`config.mk`:
```
export PLATFORM = ihp-sg13g2
export DESIGN_NAME = oam_dma_ctrl_flat
export DESIGN_NICKNAME = d
export VERILOG_FILES = /design/src/rtl/oam_dma_ctrl_if.sv /design/src/rtl/oam_dma_ctrl.sv /design/src/flat_wrapper.sv
export SDC_FILE = /design/constraint.sdc
export NUM_CORES = 1
export LEC_CHECK = 0
export BUFFER_PORTS_ARGS = -buffer_cell sg13g2_buf_2
export CORE_ASPECT_RATIO = 0.6
export CORE_MARGIN = 22
export CORE_UTILIZATION = 35
export DETAILED_ROUTE_END_ITERATION = 12
export GPL_TIMING_DRIVEN = 0
export PLACE_DENSITY = 0.56
export SLEW_MARGIN = 20
export SYNTH_ARGS = -nofsm -noshare
export SYNTH_HDL_FRONTEND = slang
export SYNTH_SLANG_ARGS = --single-unit
```
`constraint.sdc`:
```
create_clock -name clock -period 1.5 [get_ports clock]
set_clock_uncertainty 0.05 [all_clocks]
set_input_delay 0.075 -clock clock [delete_from_list [all_inputs] [get_ports clock]]
set_output_delay 0.075 -clock clock [all_outputs]
set_load 0.01 [all_outputs]
```
`src/rtl/oam_dma_ctrl_if.sv`:
```
// Byte-wide memory bus: the master drives the request, the slave returns read data and stall.
interface oam_dma_ctrl_if;
  logic [15:0] addr;
  logic [7:0]  wdata;
  logic        we;
  logic        re;
  logic [7:0]  rdata;
  logic        stall;

  modport master (output addr, wdata, we, re, input rdata);
  modport slave  (input addr, wdata, we, re, output rdata, stall);
endinterface

```
`src/rtl/oam_dma_ctrl.sv`:
```
// Bus owner between CPU and memory: passes CPU accesses through when idle and runs
// the OAM DMA page copy triggered by a write to the DMA source-page register.
//
// state | meaning
// IDLE  | CPU owns the bus (pass-through)
// DELAY | start-up gap after a register write, bus idle
// READ  | DMA reads source byte {src_hi,00}+idx
// WRITE | DMA writes that byte to DST_BASE+idx
module oam_dma_ctrl #(
  parameter logic [15:0] DMA_REG_ADDR = 16'hFF46,
  parameter logic [15:0] DST_BASE     = 16'hFE00,
  parameter int          LENGTH       = 160,
  parameter int          START_DELAY  = 1
) (
  input  logic           clock,
  input  logic           reset,
  oam_dma_ctrl_if.slave  cpu,
  oam_dma_ctrl_if.master mem,
  output logic           dma_active,
  output logic           dma_done
);

  localparam int         DCW        = 16;
  localparam logic [7:0] LAST_IDX   = 8'(LENGTH - 1);
  localparam logic [DCW-1:0] DELAY_LOAD = DCW'(START_DELAY - 1);

  typedef enum logic [1:0] {IDLE, DELAY, READ, WRITE} state_t;

  state_t         state_q, state_d;
  logic [7:0]     idx_q, idx_d;
  logic [DCW-1:0] dcnt_q, dcnt_d;
  logic [7:0]     src_hi_q, src_hi_d;
  logic           rd_reg_q;
  logic           done_q, done_d;

  logic        is_reg, reg_wr, reg_rd;
  logic [15:0] bus_addr;
  logic [7:0]  bus_wdata;
  logic        bus_we, bus_re;

  assign is_reg = (cpu.addr == DMA_REG_ADDR);
  assign reg_wr = cpu.we & is_reg;
  assign reg_rd = cpu.re & is_reg;

  always_ff @(posedge clock) begin
    if (!reset) begin
      state_q  <= IDLE;
      idx_q    <= 8'h00;
      dcnt_q   <= '0;
      src_hi_q <= 8'h00;
      rd_reg_q <= 1'b0;
      done_q   <= 1'b0;
    end else begin
      state_q  <= state_d;
      idx_q    <= idx_d;
      dcnt_q   <= dcnt_d;
      src_hi_q <= src_hi_d;
      rd_reg_q <= reg_rd;
      done_q   <= done_d;
    end
  end

  always_comb begin
    state_d  = state_q;
    idx_d    = idx_q;
    dcnt_d   = dcnt_q;
    src_hi_d = src_hi_q;
    done_d   = 1'b0;
    case (state_q)
      IDLE: ;
      DELAY: begin
        if (dcnt_q == '0) state_d = READ;
        else              dcnt_d  = dcnt_q - 1'b1;
      end
      READ: state_d = WRITE;
      WRITE: begin
        if (idx_q == LAST_IDX) begin
          state_d = IDLE;
          done_d  = 1'b1;
        end else begin
          idx_d   = idx_q + 8'd1;
          state_d = READ;
        end
      end
      default: state_d = IDLE;
    endcase
    // A register write restarts the copy from any state and suppresses a pending done.
    if (reg_wr) begin
      src_hi_d = cpu.wdata;
      idx_d    = 8'h00;
      dcnt_d   = DELAY_LOAD;
      state_d  = DELAY;
      done_d   = 1'b0;
    end
  end

  always_comb begin
    bus_addr  = 16'h0000;
    bus_wdata = 8'h00;
    bus_we    = 1'b0;
    bus_re    = 1'b0;
    case (state_q)
      IDLE: begin
        bus_addr  = cpu.addr;
        bus_wdata = cpu.wdata;
        bus_we    = cpu.we & ~is_reg;
        bus_re    = cpu.re & ~is_reg;
      end
      READ: begin
        bus_addr = {src_hi_q, 8'h00} + {8'h00, idx_q};
        bus_re   = 1'b1;
      end
      WRITE: begin
        bus_addr  = DST_BASE + {8'h00, idx_q};
        bus_wdata = mem.rdata;
        bus_we    = 1'b1;
      end
      default: ;
    endcase
    // Strobes are held off while reset is asserted so an aborted copy touches nothing.
    if (!reset) begin
      bus_we = 1'b0;
      bus_re = 1'b0;
    end
  end

  assign mem.addr  = bus_addr;
  assign mem.wdata = bus_wdata;
  assign mem.we    = bus_we;
  assign mem.re    = bus_re;

  assign dma_active = (state_q != IDLE);
  assign dma_done   = done_q;
  assign cpu.stall  = reset & dma_active & (cpu.we | cpu.re) & ~is_reg;
  assign cpu.rdata  = rd_reg_q ? src_hi_q : mem.rdata;

endmodule

```
`src/flat_wrapper.sv`:
```
// flat-port wrapper written by rule: the top's interface ports become plain ports
module oam_dma_ctrl_flat 
#(
  parameter logic [15:0] DMA_REG_ADDR = 16'hFF46,
  parameter logic [15:0] DST_BASE     = 16'hFE00,
  parameter int          LENGTH       = 160,
  parameter int          START_DELAY  = 1
)
  (clock, reset, dma_active, dma_done, cpu_addr, cpu_wdata, cpu_we, cpu_re, cpu_rdata, cpu_stall, mem_addr, mem_wdata, mem_we, mem_re, mem_rdata);
  oam_dma_ctrl_if cpu_i ();
  oam_dma_ctrl_if mem_i ();
  input  logic clock;
  input  logic reset;
  output logic dma_active;
  output logic dma_done;
  input wire logic [$bits(cpu_i.addr)-1:0] cpu_addr;
  input wire logic [$bits(cpu_i.wdata)-1:0] cpu_wdata;
  input wire logic [$bits(cpu_i.we)-1:0] cpu_we;
  input wire logic [$bits(cpu_i.re)-1:0] cpu_re;
  output wire logic [$bits(cpu_i.rdata)-1:0] cpu_rdata;
  output wire logic [$bits(cpu_i.stall)-1:0] cpu_stall;
  output wire logic [$bits(mem_i.addr)-1:0] mem_addr;
  output wire logic [$bits(mem_i.wdata)-1:0] mem_wdata;
  output wire logic [$bits(mem_i.we)-1:0] mem_we;
  output wire logic [$bits(mem_i.re)-1:0] mem_re;
  input wire logic [$bits(mem_i.rdata)-1:0] mem_rdata;
  assign cpu_i.addr = cpu_addr;
  assign cpu_i.wdata = cpu_wdata;
  assign cpu_i.we = cpu_we;
  assign cpu_i.re = cpu_re;
  assign cpu_rdata = cpu_i.rdata;
  assign cpu_stall = cpu_i.stall;
  assign mem_addr = mem_i.addr;
  assign mem_wdata = mem_i.wdata;
  assign mem_we = mem_i.we;
  assign mem_re = mem_i.re;
  assign mem_i.rdata = mem_rdata;
  oam_dma_ctrl #(.DMA_REG_ADDR(DMA_REG_ADDR), .DST_BASE(DST_BASE), .LENGTH(LENGTH), .START_DELAY(START_DELAY)) u_core (.clock(clock), .reset(reset), .cpu(cpu_i), .mem(mem_i), .dma_active(dma_active), .dma_done(dma_done));
endmodule
```
==> summary.md, run 1 <==
| Metric | Value |
|---|---|
| Die height | 127 um |
| Max VDD drop | 7.00 mV |
| Synth Flop Type | dfrbpq_1 |
| Layout cell share with drive strength beyond 1 | 24.4% |
| Root Buffer | buf_4 |
| H-Tree Depth | 3 |
| Top-count cell post-synth | dfrbpq_1 |
| Pwr Density | 368 nW/um^2 |
| Hold slack | 10.6 ps |
| Post-synthesis mux area share | 8.20% |
| RSZ-0062 raised after global routing | false |
| Fill count | 674 |
| Max_cap viols | 0 |
| Critical path type | flip-flop to output port |
| Final hold vios | 0 |
| Largest net degree at the start of global routing | 9 |
| CP required | 1370 ps |
| Worst setup margin | 109 ps |
| Number of synthesized register bits | 36 |
| Syn Inst Count | 265 |
| Die width | 182 um |
| Tcrit/Tclk final | 92.7% |
| Number of port buffers | 72 |
| Worst EP arrival | 1270 ps |
| Inst Count DP | 383 |
| Initial antenna violation count | 0 |
| CP Launch Type | flip-flop |
| Setup crit end kind | output port |
| Dpl ws | 66.5 ps |
| Post-synthesis simple-gate area fraction | 24.1% |
| GRT overflow | 0 |
| Number of setup buffers added after CTS | 0 |
| Clk buf depth | 2 |
| Fin util | 47.4% |
| Initial DRC count | 62 |
| Hpwl dp | 8.27 mm |
| Worst-skew pair later-pin latency | 230 ps |
| Synth area leaders | dfrbpq_1 (44%), mux2_1 (8.2%), o21ai_1 (5.2%) |
| Synth top area share | 44.3% |
| Post-layout min period | 1390 ps |
| Worst-Margin Slew | 295 ps |
| Vias | 2117 |
| Sink Count | 36 |
| Initial Util | 36.6% |
| Via density | 5.33 |
| Leading area contributor after synthesis | dfrbpq_1 |
| Die ar. | 23000 sq um |
| Leakage | 377 nW |
| Core area | 10900 sq um |
| Routed wire per std cell | 24.7 um |
| Slew headroom | 88.2% |
| Fin area | 5160 sq um |
| Routed wire length | 9.82 mm |
| Io pins | 73 |
| Layout area overhead | 29.6% |
| Max-fanout violation count | 0 |
| 1st-pass router iterations | 4 |
| Tot GR Track Use | 5.75% |
| # rows | 21 |
| Status | finished, final reports clean |
| Final #Nets | 431 |
| Tot Pwr | 1.90 mW |
| Well Taps | 0 |
| Synth cell count leaders | dfrbpq_1 (36), inv_1 (33), o21ai_1 (23), a21oi_1 (20), mux2_1 (18) |
| N_diodes | 0 |
| # DRC | 0 |
| Setup TNS Final | 0 ps |
| Post-Syn Area | 3980 sq um |
| Main combinational cell family by area after synthesis | simple AND/OR/NAND/NOR gates |
| Sequential area share after synthesis | 44.3% |
| First-pass GRT wire length | 14.7 mm |
| Cell area after placement | 4970 sq um |
| Routed Antenna Nets | 0 |
| Final Non-Filler Cells | 397 |
| XOR/XNOR Fraction of Synth Area | 1.82% |
| Vias in the first global route | 2245 |
| Slew Limit Fails | 0 |
| Crit path max fanout | 8 |
| Compound-cell area share of the yosys netlist | 14.1% |
| CTS buffer count | 9 |
| Avg Cell Area, Syn | 15.0 sq um |
| Hold Crit Class | input port to flip-flop |
| RD Place Congestion | 0.509 |
| TritonCTS clock tree | done |
| Distinct cell type count after synthesis | 30 |
| # setup viols final | 0 |
| Ys Warns | 1 |
| Reg clk slew, reported paths | 50 ps |
| Fmax | 719 MHz |
## path summary, 6_finish.rpt
| path | startpoint | end | slack [ps] | cells past startpoint |
|---|---|---|---|---|
| max | u_core.state_q[1] | mem_addr[13] | 110 | 8 |
| min | reset | u_core.state_q[0] | 10 | 3 |
| max reg2reg | u_core.dcnt_q[3] | u_core.dcnt_q[5] | 190 | 5 |
| min reg2reg | u_core.dcnt_q[15] | u_core.dcnt_q[15] | 250 | 1 |
## kinds of logic (layout without fill, tap and decap cells)
family / count (synthesis) / in the layout
flops: 36 / 36
other cells: 1 / 36
simple gates: 100 / 100
compound gates: 59 / 59
xor+xnor: 5 / 5
mux: 18 / 18
buf+inv: 46 / 143
## registers in the layout, summed over array words and instances, names as in the netlist
| name | cells |
|---|---|
| u_core.dcnt_q | 16 |
| u_core.dma_done | 1 |
| u_core.idx_q | 8 |
| u_core.rd_reg_q | 1 |
| u_core.src_hi_q | 8 |
| u_core.state_q | 2 |
## timing repair
item | CTS | global route
endpoints found under the setup margin | 13 | 16
hold buffers | 1 | 0
endpoints found under the hold margin | 1 | 0
resized for setup | 3 | 5
## routing by layer
layer   wire length [um]  track usage (%)
Metal3              4500             9.79
Metal5                 0                0
Metal4               123                0
Metal2              5190             13.7
## power by group
part	internal, mW	total, mW	switching [mW]
Sequential	1.29	1.29	0.00000115
Combinational	0.0678	0.144	0.0762
Clock	0.228	0.462	0.234
Total	1.59	1.90	0.310
## placed cells by master, fill, tap and decap left out, types with 2 or more instances in the layout
master,netlist,routed
or2_1,2,2
or4_1,5,5
buf_2,5,80
a21oi_1,20,20
nand4_1,4,4
xor2_1,4,4
o21ai_1,23,23
and4_1,3,3
nor4_1,3,3
mux2_1,18,18
nand3b_1,4,4
nand3_1,6,6
or3_1,3,3
nor2_1,15,14
nand2_1,16,16
nor3_1,11,11
a22oi_1,16,16
buf_4,1,12
inv_1,33,37
dfrbpq_1,36,36
buf_1,7,13
and2_1,12,12
nor2b_1,6,6
tiehi,1,36
nand2b_1,6,6
## cell type report
type,instances,area [sq um],share of cell area [%]
inverters,33,180,3.48
clock buffers,9,131,2.53
tie cells,36,261,5.06
clock inverters,4,21.8,0.422
flip-flops and latches,36,1760,34.2
plain buffers,13,112,2.18
repair buffers,84,767,14.9
multi-input cells,182,1930,37.3
## worst max-delay path: stages (launching register included)
cell	delay, ps
dfrbpq_1	180
buf_2	100
buf_1	110
buf_2	140
buf_2	130
buf_4	130
o21ai_1	80
o21ai_1	60
buf_2	110
No activity file was read; power rests on OpenSTA's default activity.
==> inputs of run 2 (changes only) <==
CELL_PAD_IN_SITES_DETAIL_PLACEMENT = 0   (was default)
CELL_PAD_IN_SITES_GLOBAL_PLACEMENT = 1   (was default)
PLACE_DENSITY = 0.71   (was 0.56)
==> summary.md, run 2 (same netlist as run 1, synthesis figures left out) <==
| Metric | Value |
|---|---|
| Seq pwr share | 68.0% |
| Number of flip-flops in the largest register | 16 |
| Reg-to-reg endpoint | u_core.dcnt_q[11] |
| TritonCTS clock tree | done |
| Worst EP arrival | 1250 ps |
| Gate power share | 7.7% |
| Tcrit/Tclk final | 91.6% |
| CP Launch Point | u_core.state_q[1] |
| Max-fanout violation count | 0 |
| Initial antenna violation count | 0 |
| Setup TNS Final | 0 ps |
| Tot GR Track Use | 5.99% |
| Worst-case reg-to-reg path depth | 6 |
| Max VDD drop | 4.44 mV |
| CP required | 1370 ps |
| Max_cap viols | 0 |
| Reg clk slew, reported paths | 50 ps |
| H-Tree Depth | 3 |
| Vias in the first global route | 2306 |
| Io pins | 73 |
| # DRC | 0 |
| Vias | 2133 |
| Final hold vios | 0 |
| Routed wire per std cell | 25.5 um |
| Pwr Density | 369 nW/um^2 |
| N_diodes | 0 |
| CTS buffer count | 9 |
| RSZ-0062 raised after global routing | false |
| Initial DRC count | 82 |
| Die height | 127 um |
| Fill count | 700 |
| Reg with most FFs | u_core.dcnt_q |
| Hold-critical path depth | 3 |
| CP Capture Point | mem_addr[12] |
| Fmax | 728 MHz |
| Final #Nets | 431 |
| Net switching power | 0.313 mW |
| Sink Count | 36 |
| First-pass GRT wire length | 15.2 mm |
| Hold Crit Class | input port to flip-flop |
| Clock network power share | 24.3% |
| Routed Antenna Nets | 0 |
| Layout cell share with drive strength beyond 1 | 24.2% |
| 1st-pass router iterations | 4 |
| Leakage | 373 nW |
| Flop-to-flop setup slack | 200 ps |
| GRT overflow | 0 |
| Hpwl dp | 8.44 mm |
| Critical path type | flip-flop to output port |
| Root Buffer | buf_4 |
| Worst-skew pair later-pin latency | 230 ps |
| # setup viols final | 0 |
| Most common cell after layout, fill and taps aside | buf_2 |
| Biggest regs | u_core.dcnt_q: 16 flops, u_core.idx_q: 8 flops, u_core.src_hi_q: 8 flops |
| Worst r2r src | u_core.dcnt_q[0] |
| Slew Limit Fails | 0 |
| Core area | 10900 sq um |
| Tot Pwr | 1.90 mW |
| Well Taps | 0 |
| Cell-internal power | 1.59 mW |
| Number of port buffers | 72 |
| Layout area overhead | 29.5% |
| Multi-input gate area | 1920 sq um |
| Routed wire length | 10.1 mm |
| Clk buf depth | 2 |
| Post-layout min period | 1370 ps |
| Commonest cells after routing, fill and taps aside | buf_2 (80), inv_1 (37), dfrbpq_1 (36), tiehi (36), o21ai_1 (23) |
| Net Sw Frac | 16.4% |
| Crit path max fanout | 8 |
| Setup crit end kind | output port |
| Die width | 182 um |
| Initial Util | 36.6% |
| # rows | 21 |
| Worst-Margin Slew | 289 ps |
| Register Area | 1760 sq um |
| Status | finished, final reports clean |
| Via density | 5.37 |
| Die ar. | 23000 sq um |
| Largest net degree at the start of global routing | 9 |
| Slew headroom | 88.5% |
| CP Launch Type | flip-flop |
| RD Place Congestion | 0.498 |
| Fin util | 47.4% |
run 2: cell types whose count changed in the layout (fill, tap and decap cells not counted):
cell and delta:
nor2_1 +1, nor2_2 -1
run 2: power by group through the flow:
stage | clock network (mW) | registers, mW | logic (mW)
2_1_floorplan | 0 | 1.31 | 0.0565
3_3_place_gp | 0 | 1.31 | 0.141
3_5_place_dp | 0 | 1.31 | 0.144
4_1_cts | 0.478 | 1.29 | 0.146
5_1_grt | 0.518 | 1.29 | 0.160
6_report | 0.463 | 1.29 | 0.146
run 2: worst max-delay path, stage by stage (launching register included):
cell	delay [ps]
dfrbpq_1	180
buf_2	90
buf_1	100
buf_2	130
buf_2	130
buf_4	130
o21ai_1	70
o21ai_1	60
buf_2	120
run 2: area by class of cell:
| type | count | area share (%) |
|---|---|---|
| Multi-Input combinational cell | 182 | 37.3 |
| Sequential cell | 36 | 34.2 |
| Timing Repair Buffer | 84 | 14.9 |
| Tie cell | 36 | 5.06 |
| Inverter | 33 | 3.48 |
| Clock buffer | 9 | 2.53 |
| Buffer | 13 | 2.18 |
| Clock inverter | 4 | 0.422 |
run 2: what timing repair did:
action,CTS,global route
resized for setup,3,4
endpoints found under the setup margin,13,13
setup buffers,0,0
pin swaps,0,0
hold buffers,1,0
hold endpoints to repair,1,0
run 2: how the worst min path moves through the flow:
| stage | start | to | slack (ps) |
|---|---|---|---|
| floorplan | cpu_re | u_core.rd_reg_q | 130 |
| global route | reset | u_core.state_q[0] | 10 |
| detailed placement | cpu_re | u_core.rd_reg_q | 220 |
| finish | reset | u_core.state_q[0] | 10 |
| CTS | reset | u_core.state_q[0] | 3 |
| global placement | cpu_re | u_core.rd_reg_q | 210 |
run 2: per-stage QoR:
step | area [sq um] | std cells | worst slack (ps) | hold WS, ps
after floorplan | 4240 | 300 | 416 | 125
after global placement | 4890 | 372 | 158 | 212
after detailed placement | 4970 | 383 | 39.0 | 215
after CTS | 5150 | 397 | 30.3 | 2.90
after global routing | 5160 | 397 | 2.62 | 10.7
final | 5160 | 397 | 126 | 13.3
run 2: per-layer routing:
layer | up-vias | global-route usage (%) | wire, um | share of wire, %
Metal1 | 1169 | - | - | -
Metal2 | 944 | 13.9 | 5300 | 52
Metal3 | 20 | 10.4 | 4700 | 46
Metal4 | 0 | 0 | 109 | 1.1
Metal5 | - | 0 | 0 | 0
==> inputs of run 3 (changes only) <==
ABC_AREA = 1   (was default)
CORE_UTILIZATION = 40   (was 35)
PLACE_DENSITY = 0.81   (was 0.71)
SKIP_LAST_GASP = 1   (was default)
==> summary.md, run 3 <==
| Metric | Value |
|---|---|
| Well Taps | 0 |
| Hpwl dp | 8.93 mm |
| Final Non-Filler Cells | 489 |
| Number of flip-flops in the largest register | 16 |
| Metal3 wire len | 5.39 mm |
| CTS buffer count | 9 |
| Worst-Margin Slew | 343 ps |
| Initial antenna violation count | 0 |
| Crit-path cells | nor2_2, nand4_1, nor3_2, buf_1, buf_2, nand3_1, nor3_2, nand3_1, nor3_1, nor2b_1, nand2_1, a21oi_1 |
| Leading area contributor after synthesis | dfrbpq_1 |
| Metal4 Wirelength | 92 um |
| CP Launch Point | u_core.dcnt_q[0] |
| CP Launch Type | flip-flop |
| Worst EP arrival | 1680 ps |
| Reg-to-reg endpoint | u_core.dcnt_q[14] |
| Avg Cell Area, Syn | 13.0 sq um |
| Via density | 5.17 |
| CP required | 1560 ps |
| Top-count cell post-synth | nand2_1 |
| Failing checks | setup timing |
| Layout area overhead | 39.9% |
| Die width | 176 um |
| Reg with most FFs | u_core.dcnt_q |
| Die ar. | 21700 sq um |
| Worst-case reg-to-reg path depth | 12 |
| Ys Warns | 1 |
| Routed Antenna Nets | 0 |
| CP Capture Point | u_core.dcnt_q[14] |
| Fmax | 616 MHz |
| Worst hold path startpoint | reset |
| Critical path type | flip-flop to flip-flop |
| N_diodes | 0 |
| Worst r2r src | u_core.dcnt_q[0] |
| Sink Count | 36 |
| Distinct cell type count after synthesis | 25 |
| Gate power share | 8.3% |
| Number of synthesized register bits | 36 |
| Tcrit/Tclk final | 108% |
| Fill count | 587 |
| H-Tree Depth | 3 |
| Die height | 123 um |
| Layout cell share with drive strength beyond 1 | 28.2% |
| GRT overflow | 0 |
| Max_cap viols | 0 |
| Largest net degree at the start of global routing | 9 |
| Hold slack | 32.6 ps |
| # DRC | 0 |
| Cell area after placement | 5180 sq um |
| Seq pwr share | 66.2% |
| Syn Inst Count | 322 |
| Post-layout min period | 1620 ps |
| Most common cell after layout, fill and taps aside | buf_2 |
| Status | complete, but fails checks |
| Slowest stage delay, CP | 190 ps |
| Net switching power | 0.333 mW |
| Cell-internal power | 1.62 mW |
| Pwr Density | 334 nW/um^2 |
| Worst setup margin | -123 ps |
| Fin area | 5860 sq um |
| Leakage | 282 nW |
| Vias in the first global route | 2657 |
| Root Buffer | buf_4 |
| Synth Flop Type | dfrbpq_1 |
| Flop-to-flop setup slack | -120 ps |
| Max-fanout violation count | 0 |
| First-pass GRT wire length | 17.0 mm |
| Synth area leaders | dfrbpq_1 (42%), nand2_1 (9.9%), o21ai_1 (8.2%) |
| Biggest regs | u_core.dcnt_q: 16 flops, u_core.idx_q: 8 flops, u_core.src_hi_q: 8 flops |
| Io pins | 73 |
| Final hold vios | 0 |
| Initial DRC count | 90 |
| WP buf/inv | 2 |
| RSZ-0062 raised after global routing | true |
| Slowest CP cell | dfrbpq_2 |
| Routed wire length | 11.2 mm |
| RD Place Congestion | 0.525 |
| Net Sw Frac | 17.0% |
| Slew Limit Fails | 0 |
| Initial Util | 42.0% |
| Synth top area share | 42.1% |
| Crit path max fanout | 4 |
| Reg clk slew, reported paths | 50 ps |
| # setup viols final | 17 |
| # rows | 20 |
| Max VDD drop | 4.19 mV |
| Clock network power share | 25.5% |
| Tot GR Track Use | 6.99% |
| Worst-skew pair later-pin latency | 230 ps |
| Setup crit end kind | flip-flop |
| Clk buf depth | 2 |
| Vias | 2530 |
| TritonCTS clock tree | done |
| CP delay by family, top | simple AND/OR/NAND/NOR gates |
| Sequential area share after synthesis | 42.1% |
| Inst Count DP | 440 |
| Slew headroom | 86.3% |
| Commonest cells after routing, fill and taps aside | buf_2 (78), inv_1 (57), nand2_1 (51), buf_1 (39), o21ai_1 (38) |
| WP depth | 12 |
| WL Metal2 | 5.76 mm |
| Final #Nets | 520 |
| Number of port buffers | 72 |
| Synth cell count leaders | nand2_1 (57), inv_1 (55), o21ai_1 (38), dfrbpq_1 (36) |
| 1st-pass router iterations | 4 |
| Core area | 9980 sq um |
| Hold Crit Class | input port to flip-flop |
| Post-Syn Area | 4190 sq um |
| Routed wire per std cell | 23.0 um |
-- run 3: cell count changes after synthesis, sizes merged, moves of 10 or more --
cell and delta:
a22oi -10, and2 -12, inv +22, mux2 -18, nand2 +50, nand3 +11
o21ai +15
-- run 3: kinds of logic after synthesis --
family	share of synthesized area [%]
AO/OA/AOI/OAI	16.8
XOR/XNOR	3.12
buffers and inverters	10.0
flip-flops	42.1
other	0.173
AND/OR/NAND/NOR	27.8
-- run 3: how the worst min path moves through the flow --
stage,cells past startpoint,to
CTS,4,u_core.src_hi_q[2]
floorplan,1,u_core.rd_reg_q
global placement,3,u_core.src_hi_q[0]
finish,4,u_core.src_hi_q[2]
detailed placement,3,u_core.src_hi_q[6]
global route,4,u_core.src_hi_q[2]
-- run 3: tightest hold or removal path: stages --
cell     delay (ps)
buf_2            60
buf_1            80
o21ai_1          40
a21oi_1          30
-- run 3: per-layer routing --
layer	up-vias	track usage, %	share of wire, %
Metal3	32	12.4	48
Metal4	0	0	0.82
Metal1	1363	-	-
Metal5	-	0	0
Metal2	1135	16.0	51
-- run 3: cell type report --
class                      count  area [sq um]  area share (%)
multi-input combinational    217          2080            35.4
sequential                    36          1780            30.3
timing repair buffer         117          1160            19.8
inverter                      55           303            5.17
tie                           36           261            4.46
clock buffer                  12           152            2.60
buffer                        12           112            1.92
clock inverter                 4          21.8           0.372
-- run 3: power groups by stage --
| stage | combinational [mW] | sequential, mW | clock (mW) |
|---|---|---|---|
| floorplan | 0.0592 | 1.31 | 0 |
| global placement | 0.141 | 1.31 | 0 |
| detailed placement | 0.144 | 1.31 | 0 |
| CTS | 0.160 | 1.29 | 0.512 |
| global route | 0.176 | 1.29 | 0.551 |
| finish | 0.161 | 1.30 | 0.499 |
-- run 3: metrics by stage --
stage          total power, mW  worst slack (ps)  TNS (ps)  utilization [%]
2_1_floorplan             1.37              -150     -1870                -
3_3_place_gp              1.45              -440     -7420             51.1
3_5_place_dp              1.46              -765    -11280             51.9
4_1_cts                   1.97              -194     -2710             57.3
5_1_grt                   2.02              -217     -3350             58.7
6_report                  1.96              -123     -1540             58.7
-- run 3: timing repair --
action                                  4_1_cts  5_1_grt
hold buffers                                  9        0
endpoints found under the hold margin         9        0
cloned                                        0        0
setup buffers                                13       12
pin swaps                                    10        9
resized for setup                            24       13
endpoints found under the setup margin       30       33
